File: config.mk
export PLATFORM = ihp-sg13g2
export DESIGN_NAME = flag_branch_resolver
export DESIGN_NICKNAME = d
export VERILOG_FILES = /design/src/rtl/flag_branch_resolver_pkg.sv /design/src/rtl/cond_decode.sv /design/src/rtl/flag_branch_resolver.sv
export SDC_FILE = /design/constraint.sdc
export NUM_CORES = 1
export LEC_CHECK = 0
export ABC_AREA = 1
export BUFFER_PORTS_ARGS = -buffer_cell sg13g2_buf_2
export CORE_UTILIZATION = 35
export CTS_CLUSTER_DIAMETER = 50
export DETAILED_ROUTE_END_ITERATION = 8
export PLACE_DENSITY_LB_ADDON = 0.3
export SLEW_MARGIN = 30
export SYNTH_ARGS = -nofsm -noshare
export SYNTH_HDL_FRONTEND = slang
export SYNTH_SLANG_ARGS = --single-unit
File: constraint.sdc
create_clock -name clock -period 3.52 [get_ports clock]
set_clock_uncertainty 0.1 [all_clocks]
set_input_delay 0.528 -clock clock [delete_from_list [all_inputs] [get_ports clock]]
set_output_delay 0.528 -clock clock [all_outputs]
set_load 0.01 [all_outputs]
File: src/rtl/flag_branch_resolver_pkg.sv
// Shared types for the flag branch resolver: condition codes, FSM states and
// flag bit positions within the ZCSO register.
package flag_branch_resolver_pkg;

    typedef enum logic [3:0] {
        COND_AL = 4'h0,
        COND_Z  = 4'h1,
        COND_NZ = 4'h2,
        COND_C  = 4'h3,
        COND_NC = 4'h4,
        COND_S  = 4'h5,
        COND_NS = 4'h6,
        COND_O  = 4'h7,
        COND_NO = 4'h8,
        COND_LT = 4'h9,
        COND_GE = 4'hA,
        COND_LE = 4'hB,
        COND_GT = 4'hC,
        COND_BE = 4'hD,
        COND_A  = 4'hE,
        COND_NV = 4'hF
    } cond_e;

    typedef enum logic [1:0] {
        StIdle,
        StSample,
        StEval,
        StFlush
    } state_e;

    localparam int unsigned FLAG_Z = 0;
    localparam int unsigned FLAG_C = 1;
    localparam int unsigned FLAG_S = 2;
    localparam int unsigned FLAG_O = 3;

endpackage

File: src/rtl/cond_decode.sv
// Combinational condition-code decode against a captured ZCSO flag set.
module cond_decode
    import flag_branch_resolver_pkg::*;
(
    input  logic [3:0] cond,
    input  logic [3:0] flags,
    output logic       taken
);

    logic z, c, s, o;

    assign z = flags[FLAG_Z];
    assign c = flags[FLAG_C];
    assign s = flags[FLAG_S];
    assign o = flags[FLAG_O];

    always_comb begin
        taken = 1'b0;
        case (cond)
            COND_AL: taken = 1'b1;
            COND_Z:  taken = z;
            COND_NZ: taken = !z;
            COND_C:  taken = c;
            COND_NC: taken = !c;
            COND_S:  taken = s;
            COND_NS: taken = !s;
            COND_O:  taken = o;
            COND_NO: taken = !o;
            COND_LT: taken = s != o;
            COND_GE: taken = s == o;
            COND_LE: taken = z || (s != o);
            COND_GT: taken = !z && (s == o);
            COND_BE: taken = c || z;
            COND_A:  taken = !c && !z;
            default: taken = 1'b0;
        endcase
    end

endmodule

File: src/rtl/flag_branch_resolver.sv
// Resolves one conditional branch at a time: latch request, wait for stable
// flags, decode, then redirect the PC and hold flush on a taken branch.
module flag_branch_resolver
    import flag_branch_resolver_pkg::*;
#(
    parameter int unsigned ADDR_W       = 16,
    parameter int unsigned FLUSH_CYCLES = 2
) (
    input  logic              clock,
    input  logic              reset,
    input  logic              req_valid,
    output logic              req_ready,
    input  logic [3:0]        cond,
    input  logic [ADDR_W-1:0] target,
    input  logic [3:0]        ZCSO,
    input  logic              flags_busy,
    output logic              pc_load,
    output logic [ADDR_W-1:0] pc_target,
    output logic              flush,
    output logic              resolved_valid,
    output logic              resolved_taken,
    output logic [15:0]       taken_count
);

    // The EVAL cycle is the first flush cycle, so the counter covers the remainder.
    localparam logic [3:0] FLUSH_LOAD = (FLUSH_CYCLES > 1) ? 4'(FLUSH_CYCLES - 2) : 4'd0;

    state_e              state_q;
    logic [3:0]          cond_q;
    logic [ADDR_W-1:0]   target_q;
    logic [3:0]          flags_q;
    logic [3:0]          flush_cnt_q;
    logic [15:0]         taken_count_q;
    logic                dec_taken;

    cond_decode u_cond_decode (
        .cond  (cond_q),
        .flags (flags_q),
        .taken (dec_taken)
    );

    always_ff @(posedge clock or negedge reset) begin
        if (!reset) begin
            state_q       <= StIdle;
            cond_q        <= 4'd0;
            target_q      <= '0;
            flags_q       <= 4'd0;
            flush_cnt_q   <= 4'd0;
            taken_count_q <= 16'd0;
        end else begin
            case (state_q)
                StIdle: begin
                    if (req_valid) begin
                        cond_q   <= cond;
                        target_q <= target;
                        state_q  <= StSample;
                    end
                end
                StSample: begin
                    if (!flags_busy) begin
                        flags_q <= ZCSO;
                        state_q <= StEval;
                    end
                end
                StEval: begin
                    if (dec_taken) begin
                        if (taken_count_q != 16'hFFFF) begin
                            taken_count_q <= taken_count_q + 16'd1;
                        end
                        if (FLUSH_CYCLES > 1) begin
                            flush_cnt_q <= FLUSH_LOAD;
                            state_q     <= StFlush;
                        end else begin
                            state_q <= StIdle;
                        end
                    end else begin
                        state_q <= StIdle;
                    end
                end
                StFlush: begin
                    if (flush_cnt_q == 4'd0) begin
                        state_q <= StIdle;
                    end else begin
                        flush_cnt_q <= flush_cnt_q - 4'd1;
                    end
                end
                default: state_q <= StIdle;
            endcase
        end
    end

    // Outputs decode registered state only, so reset clears them immediately.
    assign req_ready      = (state_q == StIdle);
    assign resolved_valid = (state_q == StEval);
    assign resolved_taken = (state_q == StEval) && dec_taken;
    assign pc_load        = (state_q == StEval) && dec_taken;
    assign flush          = ((state_q == StEval) && dec_taken) || (state_q == StFlush);
    assign pc_target      = target_q;
    assign taken_count    = taken_count_q;

endmodule

==> metrics.cfg, run 1 <==
[run_status]
outcome=complete, no violations

[yosys]
synth_nets=269
synthCells=241
synth_top_area_share_pct=54.1
synthesis.area_um2=4160
synth.avg_cell_area_um2=17.3
synth_seq_cells=46
ys_seq_area_share_pct=54.1
yosysWarnings=1
yosysTopAreaCell=dfrbpq_1
synth_cell_types=23
synth.area.top_cells=dfrbpq_1 (54%), mux2_1 (8.3%), nand2_2 (5.8%)
synth.top_cells.by_count=dfrbpq_1 (46), inv_1 (24), nand2_1 (24)
yosysMostFrequentCell=dfrbpq_1
synth_top_flop_cell=dfrbpq_1

[floorplan]
design.portCount=65
num_tap_cells=0
fp.dieH_um=144
dieWidth_um=144
initial_core_util_pct=36.3
die_area_um2=20800
core_um2=11500
row_count=28

[critical_path]
crit_fanout=8
crit_type=reg -> reg
r2r_start=taken_count[2]
r2r_slack_ns=1.20
r2r_end=taken_count[5]
worst_setup_path_end_kind=flop
cp_data_arrival_time_ns=2.33
rr_worst_depth=11
cp-start-kind=flop
critPathRequiredTime_ns=3.53

[detailed_routing]
vias=1738
post-route-drc-count=0
drt_first_pass_iters=4
first_iter_violations=95
ant_nets=0
viasPerCell=5.36
wl_per_cell_um=22.6
finalWirelength_um=7310

[flow_run]
cap_viol_max_count=0

[clock_tree]
cts_made_buffers=9
postCtsResizedCells=0
cts_setup_buffers=0
clock_sinks=46
hold_buffers=0
cts_max_path_buffers=2
worst_skew_pair.late_latency_ns=0.23
root_buffer=buf_4
cts_tree=built
path_clk_slew_ns=0.04
h-tree-depth=3

[grt]
grt_pass1_wl_um=11500
grt_max_degree=9
grt_usage_pct=4.98
antenna_found_initial=0
first_global_vias=1862
grt_overflow=0

[pwr]
power_frac_comb_pct=28.3
p_sw_share_pct=25.9
p_seq_share_pct=59.7
power_uw=1740
p_switching_uw=450
p_per_area_nw_per_um2=353
power_frac_clock_pct=12.0
peakVddDrop_v=0.00498
p_leak_uw=0.434
intPower_uw=1290

[sta]
setup_violations=0
slew_viol_final=0
fmax_ghz=0.432
hold_viol=0
tns_ns=0
slew_headroom_pct=90.2
post-route-min-period_ns=2.32
drv_fanout=0
rsz0062_at_grt=false
worst_pin_slew_ns=0.245
fin_crit_sh_pct=65.8
whs_ns=0.201

[finish]
areaGrowthSynthToFinish_pct=18.2
nFillCells=709
instances_no_fill=324
diodes=0
finalNetCount=352
post-route-cell-area_um2=4920
layout-drive-gt1-share_pct=31.2

[hold_path]
whs_path_depth=2
hp-class=reg -> reg
min_from=flush_cnt_q[1]
hold_path_end=flush_cnt_q[1]

[placement]
port_buffers=64
placed_area_um2=4780
dpl.hpwl_um=5880
place_inst=313
gp_congestion=0.514

==> layout make-up <==
type | instances | area (um2) | area share [%]
timing repair buffer | 78 | 682 | 13.9
inverter | 26 | 156 | 3.17
clock buffer | 9 | 131 | 2.66
clock inverter | 2 | 10.9 | 0.221
sequential | 46 | 2250 | 45.8
multi-input combinational | 163 | 1690 | 34.3
==> registers in the layout, indices dropped and copies added (netlist names) <==
name,count
cond_q,4
state_q,2
taken_count,16
flush_cnt_q,4
flags_q,4
pc_target,16
==> worst max-delay path by stage <==
| stage | startpoint | endpoint | slack (ns) |
|---|---|---|---|
| 6_report | taken_count[2] | taken_count[5] | 1.20 |
| 3_5_place_dp | taken_count[0] | taken_count[9] | 1.18 |
| 4_1_cts | taken_count[0] | taken_count[9] | 1.16 |
| 3_3_place_gp | taken_count[2] | taken_count[8] | 1.26 |
| 5_1_grt | taken_count[0] | taken_count[10] | 0.93 |
| 2_1_floorplan | taken_count[2] | taken_count[4] | 1.68 |
==> metrics by stage <==
stage | worst slack, ns | utilization [%]
after global placement | 1.26 | 41.6
after CTS | 1.16 | 42.8
after floorplan | 1.68 | -
after global routing | 0.935 | 42.8
after detailed placement | 1.18 | 41.6
final | 1.20 | 42.8
==> layer usage <==
layer   vias to the layer above  wire length [um]  GRT usage (%)
Metal4                        0                62              0
Metal5                        -                 0              0
Metal3                       13              3480           8.41
Metal2                      733              3770           11.9
Metal1                      992                 -              -
==> power groups by stage <==
stage / Sequential [uW] / Clock [uW] / Combinational (uW)
final: 1040 / 209 / 491
after global routing: 1050 / 239 / 552
after CTS: 1040 / 220 / 500
after detailed placement: 1050 / 0 / 500
after global placement: 1040 / 0 / 496
after floorplan: 1050 / 0 / 306
==> critical path, cell delays in order, from the launching register on <==
cell and delay, ns:
dfrbpq_1 0.28, inv_8 0.04, nor3_2 0.18, nand4_1 0.24
nor3_2 0.17, nand3_1 0.21, nor3_2 0.18, nand3_1 0.27
nand2_2 0.15, buf_1 0.25, nand2_2 0.09, nand2_2 0.03
==> layout by cell type (no fill, tap or decap), types with 9 or more instances in the layout <==
cell	instances
buf_2	64
dfrbpq_1	46
inv_1	26
nand2_1	24
nor2_1	22
nand2_2	22
nand3_1	21
mux2_1	19
a21oi_1	17
buf_1	14
o21ai_1	10
buf_4	9
==> cell families after synthesis <==
kind of cell	after synthesis	share of synthesized area (%)
muxes	19	8.28
DFF	46	54.1
and+or+nand+nor	108	23.2
xor gates and xnor gates	8	2.79
AOI/OAI and AO/OA	28	6.23
buffers and inverters	32	5.36
(Power assumes the default switching activity.)
==> run 2, diff against run 1 <==
==> constraint.sdc (replaced) <==
create_clock -name clock -period 2.3 [get_ports clock]
set_clock_uncertainty 0.1 [all_clocks]
set_input_delay 0.345 -clock clock [delete_from_list [all_inputs] [get_ports clock]]
set_output_delay 0.345 -clock clock [all_outputs]
set_load 0.01 [all_outputs]
==> run 2 against run 1 <==
Worst setup slack got worse by 0.98 ns; final cell count increased by 1.5%; routed wire length about the same; critical path depth unchanged; clock-buffer cell count unchanged; power increased by 53%; sequential share of layout area decreased by 0.35 points; flip-flop and latch count unchanged.
==> metrics.cfg, run 2 (same netlist as run 1, synthesis figures left out) <==
[run_status]
outcome=complete, no violations

[sta]
worst_slack_ns=0.222  ; -0.982 ns
setup_violations=0  ; unchanged
hold_viol=0  ; unchanged
worst_pin_slew_ns=0.229  ; -0.0159 ns
tns_ns=0  ; unchanged
slew_headroom_pct=90.9  ; +0.64 points
slew_viol_final=0  ; unchanged
drv_fanout=0  ; unchanged
post-route-min-period_ns=2.08  ; -0.238 ns
fin_crit_sh_pct=90.3  ; +25 points
rsz0062_at_grt=false
fmax_ghz=0.481  ; +11%

[detailed_routing]
highest_layer=Metal4
wl_metal3_um=3400  ; -2.3%
drt_first_pass_iters=4  ; unchanged
drt-metal2-wl_um=3830  ; +1.8%
vias=1742  ; +0.23%
ant_nets=0  ; unchanged
first_iter_violations=77  ; -19%
metal4_length_um=69  ; +11%
viasPerCell=5.29  ; -1.3%
wl_per_cell_um=22.2  ; -1.6%
post-route-drc-count=0  ; unchanged
finalWirelength_um=7310  ; about the same

[finish]
finalNetCount=357  ; +1.4%
layout-drive-gt1-share_pct=31.0  ; -0.17 points
layout_common_cells=buf_2 (65), dfrbpq_1 (46), inv_1 (26), nand2_1 (24)
final_common_cell=buf_2
areaGrowthSynthToFinish_pct=19.1
diodes=0  ; unchanged

[grt]
grt_usage_pct=4.97  ; -0.014 points
antenna_found_initial=0  ; unchanged
grt_max_degree=9  ; unchanged
first_global_vias=1938  ; +4.1%
grt_pass1_wl_um=11800  ; +3.1%
grt_overflow=0  ; unchanged

[clock_tree]
clock_sinks=46  ; unchanged
worst_skew_pair.late_latency_ns=0.23  ; about the same
path_clk_slew_ns=0.05  ; about the same
cts_made_buffers=9  ; unchanged
hold_buffers=0  ; unchanged
root_buffer=buf_4
cts_tree=built
h-tree-depth=3  ; unchanged
cts_max_path_buffers=2  ; unchanged
cts_setup_buffers=0  ; unchanged
postCtsResizedCells=0  ; unchanged

[floorplan]
row_count=28  ; unchanged
initial_core_util_pct=36.3  ; unchanged
fp.dieH_um=144  ; unchanged
num_tap_cells=0  ; unchanged
dieWidth_um=144  ; unchanged
die_area_um2=20800  ; unchanged
core_um2=11500  ; unchanged
design.portCount=65  ; unchanged

[critical_path]
crit_path_cell_trace=nand2_2 -> nor3_2 -> nand4_1 -> nor3_2 -> nand3_1 -> nor3_2 -> nand3_1 -> buf_1 -> buf_1 -> nand3_1 -> nand2_2
cp_data_arrival_time_ns=2.09  ; -0.24 ns
worst_setup_path_end_kind=flop
cp-start-kind=flop
slowest_delay_ns=0.25  ; -0.03 ns
critPathRequiredTime_ns=2.31  ; -1.22 ns
rr_worst_depth=11  ; unchanged
crit_fanout=8  ; unchanged
cp_slowest_cell=dfrbpq_1
crit_type=reg -> reg

[pwr]
p_per_area_nw_per_um2=536  ; +52%
peakVddDrop_v=0.00551  ; +11%
p_leak_uw=0.428  ; -1.4%

[hold_path]
hp-class=in -> reg
whs_path_depth=3  ; +1

[placement]
pre_cts_ws_ns=0.197  ; -0.980 ns
port_buffers=64  ; unchanged
gp_congestion=0.513  ; -0.19%
dpl.hpwl_um=5860  ; -0.29%

[flow_run]
cap_viol_max_count=0  ; unchanged

[run 2: worst max-delay path: cells and delay by family (launching register included)]
kind / cells / cell delay [ns]
simple gates: 9 / 1.30
flops: 1 / 0.25
buf+inv: 2 / 0.32
[run 2: cell type report]
type | count | area, um2
clock buffer | 9 | 131
clock inverter | 2 | 10.9
fill | 733 | 6520
inverter | 26 | 156
multi-input combinational | 163 | 1690
sequential | 46 | 2250
timing repair buffer | 83 | 720
[run 2: metal layers]
layer | up-vias | GRT usage [%]
Metal1 | 1003 | -
Metal2 | 722 | 12.1
Metal3 | 17 | 8.23
Metal4 | 0 | 0
Metal5 | - | 0
[run 2: where the power goes]
group,internal (uW),total [uW],switching (uW)
Clock,146,315,168
Combinational,367,755,388
Sequential,1460,1590,126
Total,1970,2660,682
[run 2: worst paths after layout]
kind / endpoint / start / slack (ns)
max in group asynchronous: taken_count[8] / reset / 1.25
worst max-delay path: taken_count[7] / taken_count[0] / 0.22
min in group asynchronous: pc_target[14] / reset / 0.25
worst min register to register: flush_cnt_q[2] / flush_cnt_q[2] / 0.20
worst max register to register: taken_count[7] / taken_count[0] / 0.22
worst min-delay path: flags_q[1] / ZCSO[1] / 0.19
[run 2: stage by stage]
stage / hold WS [ns] / std cells / total power [uW] / area [um2] / utilization [%]
final: 0.188 / 329 / 2660 / 4960 / 43.2
after detailed placement: 0.195 / 317 / 2370 / 4810 / 41.9
after global routing: 0.163 / 329 / 2830 / 4960 / 43.2
after floorplan: 0.177 / 241 / 2080 / 4160 / -
after global placement: 0.186 / 317 / 2360 / 4810 / 41.9
after CTS: 0.178 / 328 / 2690 / 4950 / 43.1
==> run 3, diff against run 2 <==
==> constraint.sdc (replaced) <==
create_clock -name clock -period 2.4 [get_ports clock]
set_clock_uncertainty 0.1 [all_clocks]
set_input_delay 0.36 -clock clock [delete_from_list [all_inputs] [get_ports clock]]
set_output_delay 0.36 -clock clock [all_outputs]
set_load 0.01 [all_outputs]
==> run 3 against run 2 <==
Largest power group unchanged; register-to-register slack improved by 0.06 ns; clock power decreased by 3%; clock-buffer cell count unchanged; highest routed layer unchanged; final cell count decreased by 0.61%; critical endpoint is now taken_count[4]; via count increased by 1.0%.
==> metrics.cfg, run 3 (same netlist as run 1, synthesis figures left out) <==
[placement]
place_inst=316  ; -0.32%
port_buffers=64  ; unchanged
dpl.hpwl_um=5880  ; +0.31%
gp_congestion=0.514  ; +0.18%

[floorplan]
dieWidth_um=144  ; unchanged
core_um2=11500  ; unchanged
fp.dieH_um=144  ; unchanged
row_count=28  ; unchanged
initial_core_util_pct=36.3  ; unchanged
die_area_um2=20800  ; unchanged
num_tap_cells=0  ; unchanged
design.portCount=65  ; unchanged

[sta]
post-route-min-period_ns=2.11  ; +0.0365 ns
slew_headroom_pct=91.0  ; +0.12 points
setup_violations=0  ; unchanged
rsz0062_at_grt=false
hold_viol=0  ; unchanged
fmax_ghz=0.473  ; -1.7%
drv_fanout=0  ; unchanged
fin_crit_sh_pct=88.1  ; -2.2 points
slew_viol_final=0  ; unchanged
worst_pin_slew_ns=0.226  ; -0.00310 ns
tns_ns=0  ; unchanged

[detailed_routing]
wl_metal3_um=3380  ; -0.76%
wl_per_cell_um=22.3  ; +0.39%
metal4_length_um=31  ; -55%
viasPerCell=5.38  ; +1.7%
drt-metal2-wl_um=3880  ; +1.3%
ant_nets=0  ; unchanged
drt_first_pass_iters=4  ; unchanged
first_iter_violations=62  ; -19%
post-route-drc-count=0  ; unchanged
finalWirelength_um=7290  ; -0.22%
vias=1760  ; +1.0%

[clock_tree]
h-tree-depth=3  ; unchanged
cts_setup_buffers=0  ; unchanged
worst_skew_pair.late_latency_ns=0.23  ; about the same
cts_max_path_buffers=2  ; unchanged
clock_sinks=46  ; unchanged
hold_buffers=0  ; unchanged
path_clk_slew_ns=0.05  ; about the same
cts_tree=built
root_buffer=buf_4
cts_made_buffers=9  ; unchanged
postCtsResizedCells=0  ; unchanged

[grt]
antenna_found_initial=0  ; unchanged
grt_max_degree=9  ; unchanged
first_global_vias=1897  ; -2.1%
grt_pass1_wl_um=11900  ; +0.37%
grt_usage_pct=5.03  ; +0.066 points
grt_overflow=0  ; unchanged

[critical_path]
cpLargestDelayFamily=simple AND/OR/NAND/NOR gates
path_buf_inv=3  ; +1
critPathRequiredTime_ns=2.42  ; +0.11 ns
cp_data_arrival_time_ns=2.13  ; +0.04 ns
cp_slowest_cell=dfrbpq_1
crit_type=reg -> reg
crit_fanout=8  ; unchanged
worst_setup_path_end_kind=flop
cp-start-kind=flop
slowest_delay_ns=0.29  ; +0.04 ns
crit_path_cell_trace=inv_8 -> nor3_2 -> nand4_1 -> nor3_2 -> nand3_1 -> nor3_2 -> nand3_1 -> buf_1 -> buf_1 -> nand3_1 -> nand2_2

[finish]
layout_common_cells=buf_2 (64), dfrbpq_1 (46), inv_1 (26), nand2_1 (24)
layout-drive-gt1-share_pct=30.9  ; -0.12 points
finalNetCount=355  ; -0.56%
areaGrowthSynthToFinish_pct=18.7
instances_no_fill=327  ; -0.61%
diodes=0  ; unchanged
final_common_cell=buf_2

[flow_run]
cap_viol_max_count=0  ; unchanged

[pwr]
peakVddDrop_v=0.00357  ; -35%
p_per_area_nw_per_um2=516  ; -3.7%
p_leak_uw=0.432  ; +1.0%

[hold_path]
hp-class=reg -> reg

[run_status]
outcome=complete, no violations

run 3: cell count changes in the layout (fill, tap and decap cells not counted):
cell   delta
buf_1     -1
buf_2     -1
run 3: layout make-up:
type                       count  area (um2)
clock inverter                 2        10.9
sequential                    46        2250
fill                         710        6540
inverter                      26         156
timing repair buffer          81         704
multi-input combinational    163        1690
clock buffer                   9         131
run 3: stage by stage:
| step | hold slack (ns) | setup slack [ns] | utilization, % | power, uW | instance area [um2] |
|---|---|---|---|---|---|
| after floorplan | 0.177 | 0.561 | - | 1990 | 4160 |
| after global placement | 0.190 | 0.394 | 41.8 | 2260 | 4800 |
| after detailed placement | 0.194 | 0.284 | 41.8 | 2270 | 4800 |
| after CTS | 0.192 | 0.283 | 43.0 | 2580 | 4940 |
| after global routing | 0.189 | 0.0861 | 43.0 | 2720 | 4940 |
| final | 0.203 | 0.286 | 43.0 | 2550 | 4940 |
run 3: tightest hold or removal path, stage by stage (launching register included):
cell      delay (ns)
dfrbpq_1        0.18
inv_1           0.03
o21ai_1         0.05
run 3: metal layers:
layer,vias up,share of wire (%),track usage (%)
Metal1,998,-,-
Metal2,751,53,12.4
Metal4,0,0.43,0
Metal5,-,0,0
Metal3,11,46,8.26
run 3: power breakdown:
group	switching (uW)	internal (uW)	total, uW
clock network	164	140	305
registers	119	1400	1520
logic	376	350	726
total	660	1890	2550
run 3: worst paths after layout:
check	startpoint	to	slack, ns	cells past startpoint
worst min register to register	flush_cnt_q[2]	flush_cnt_q[2]	0.20	2
worst max-delay path	taken_count[2]	taken_count[4]	0.29	11
worst max register to register	taken_count[2]	taken_count[4]	0.29	11
worst min-delay path	flush_cnt_q[2]	flush_cnt_q[2]	0.20	2
min in group asynchronous	reset	pc_target[3]	0.24	1
max in group asynchronous	reset	taken_count[0]	1.32	4
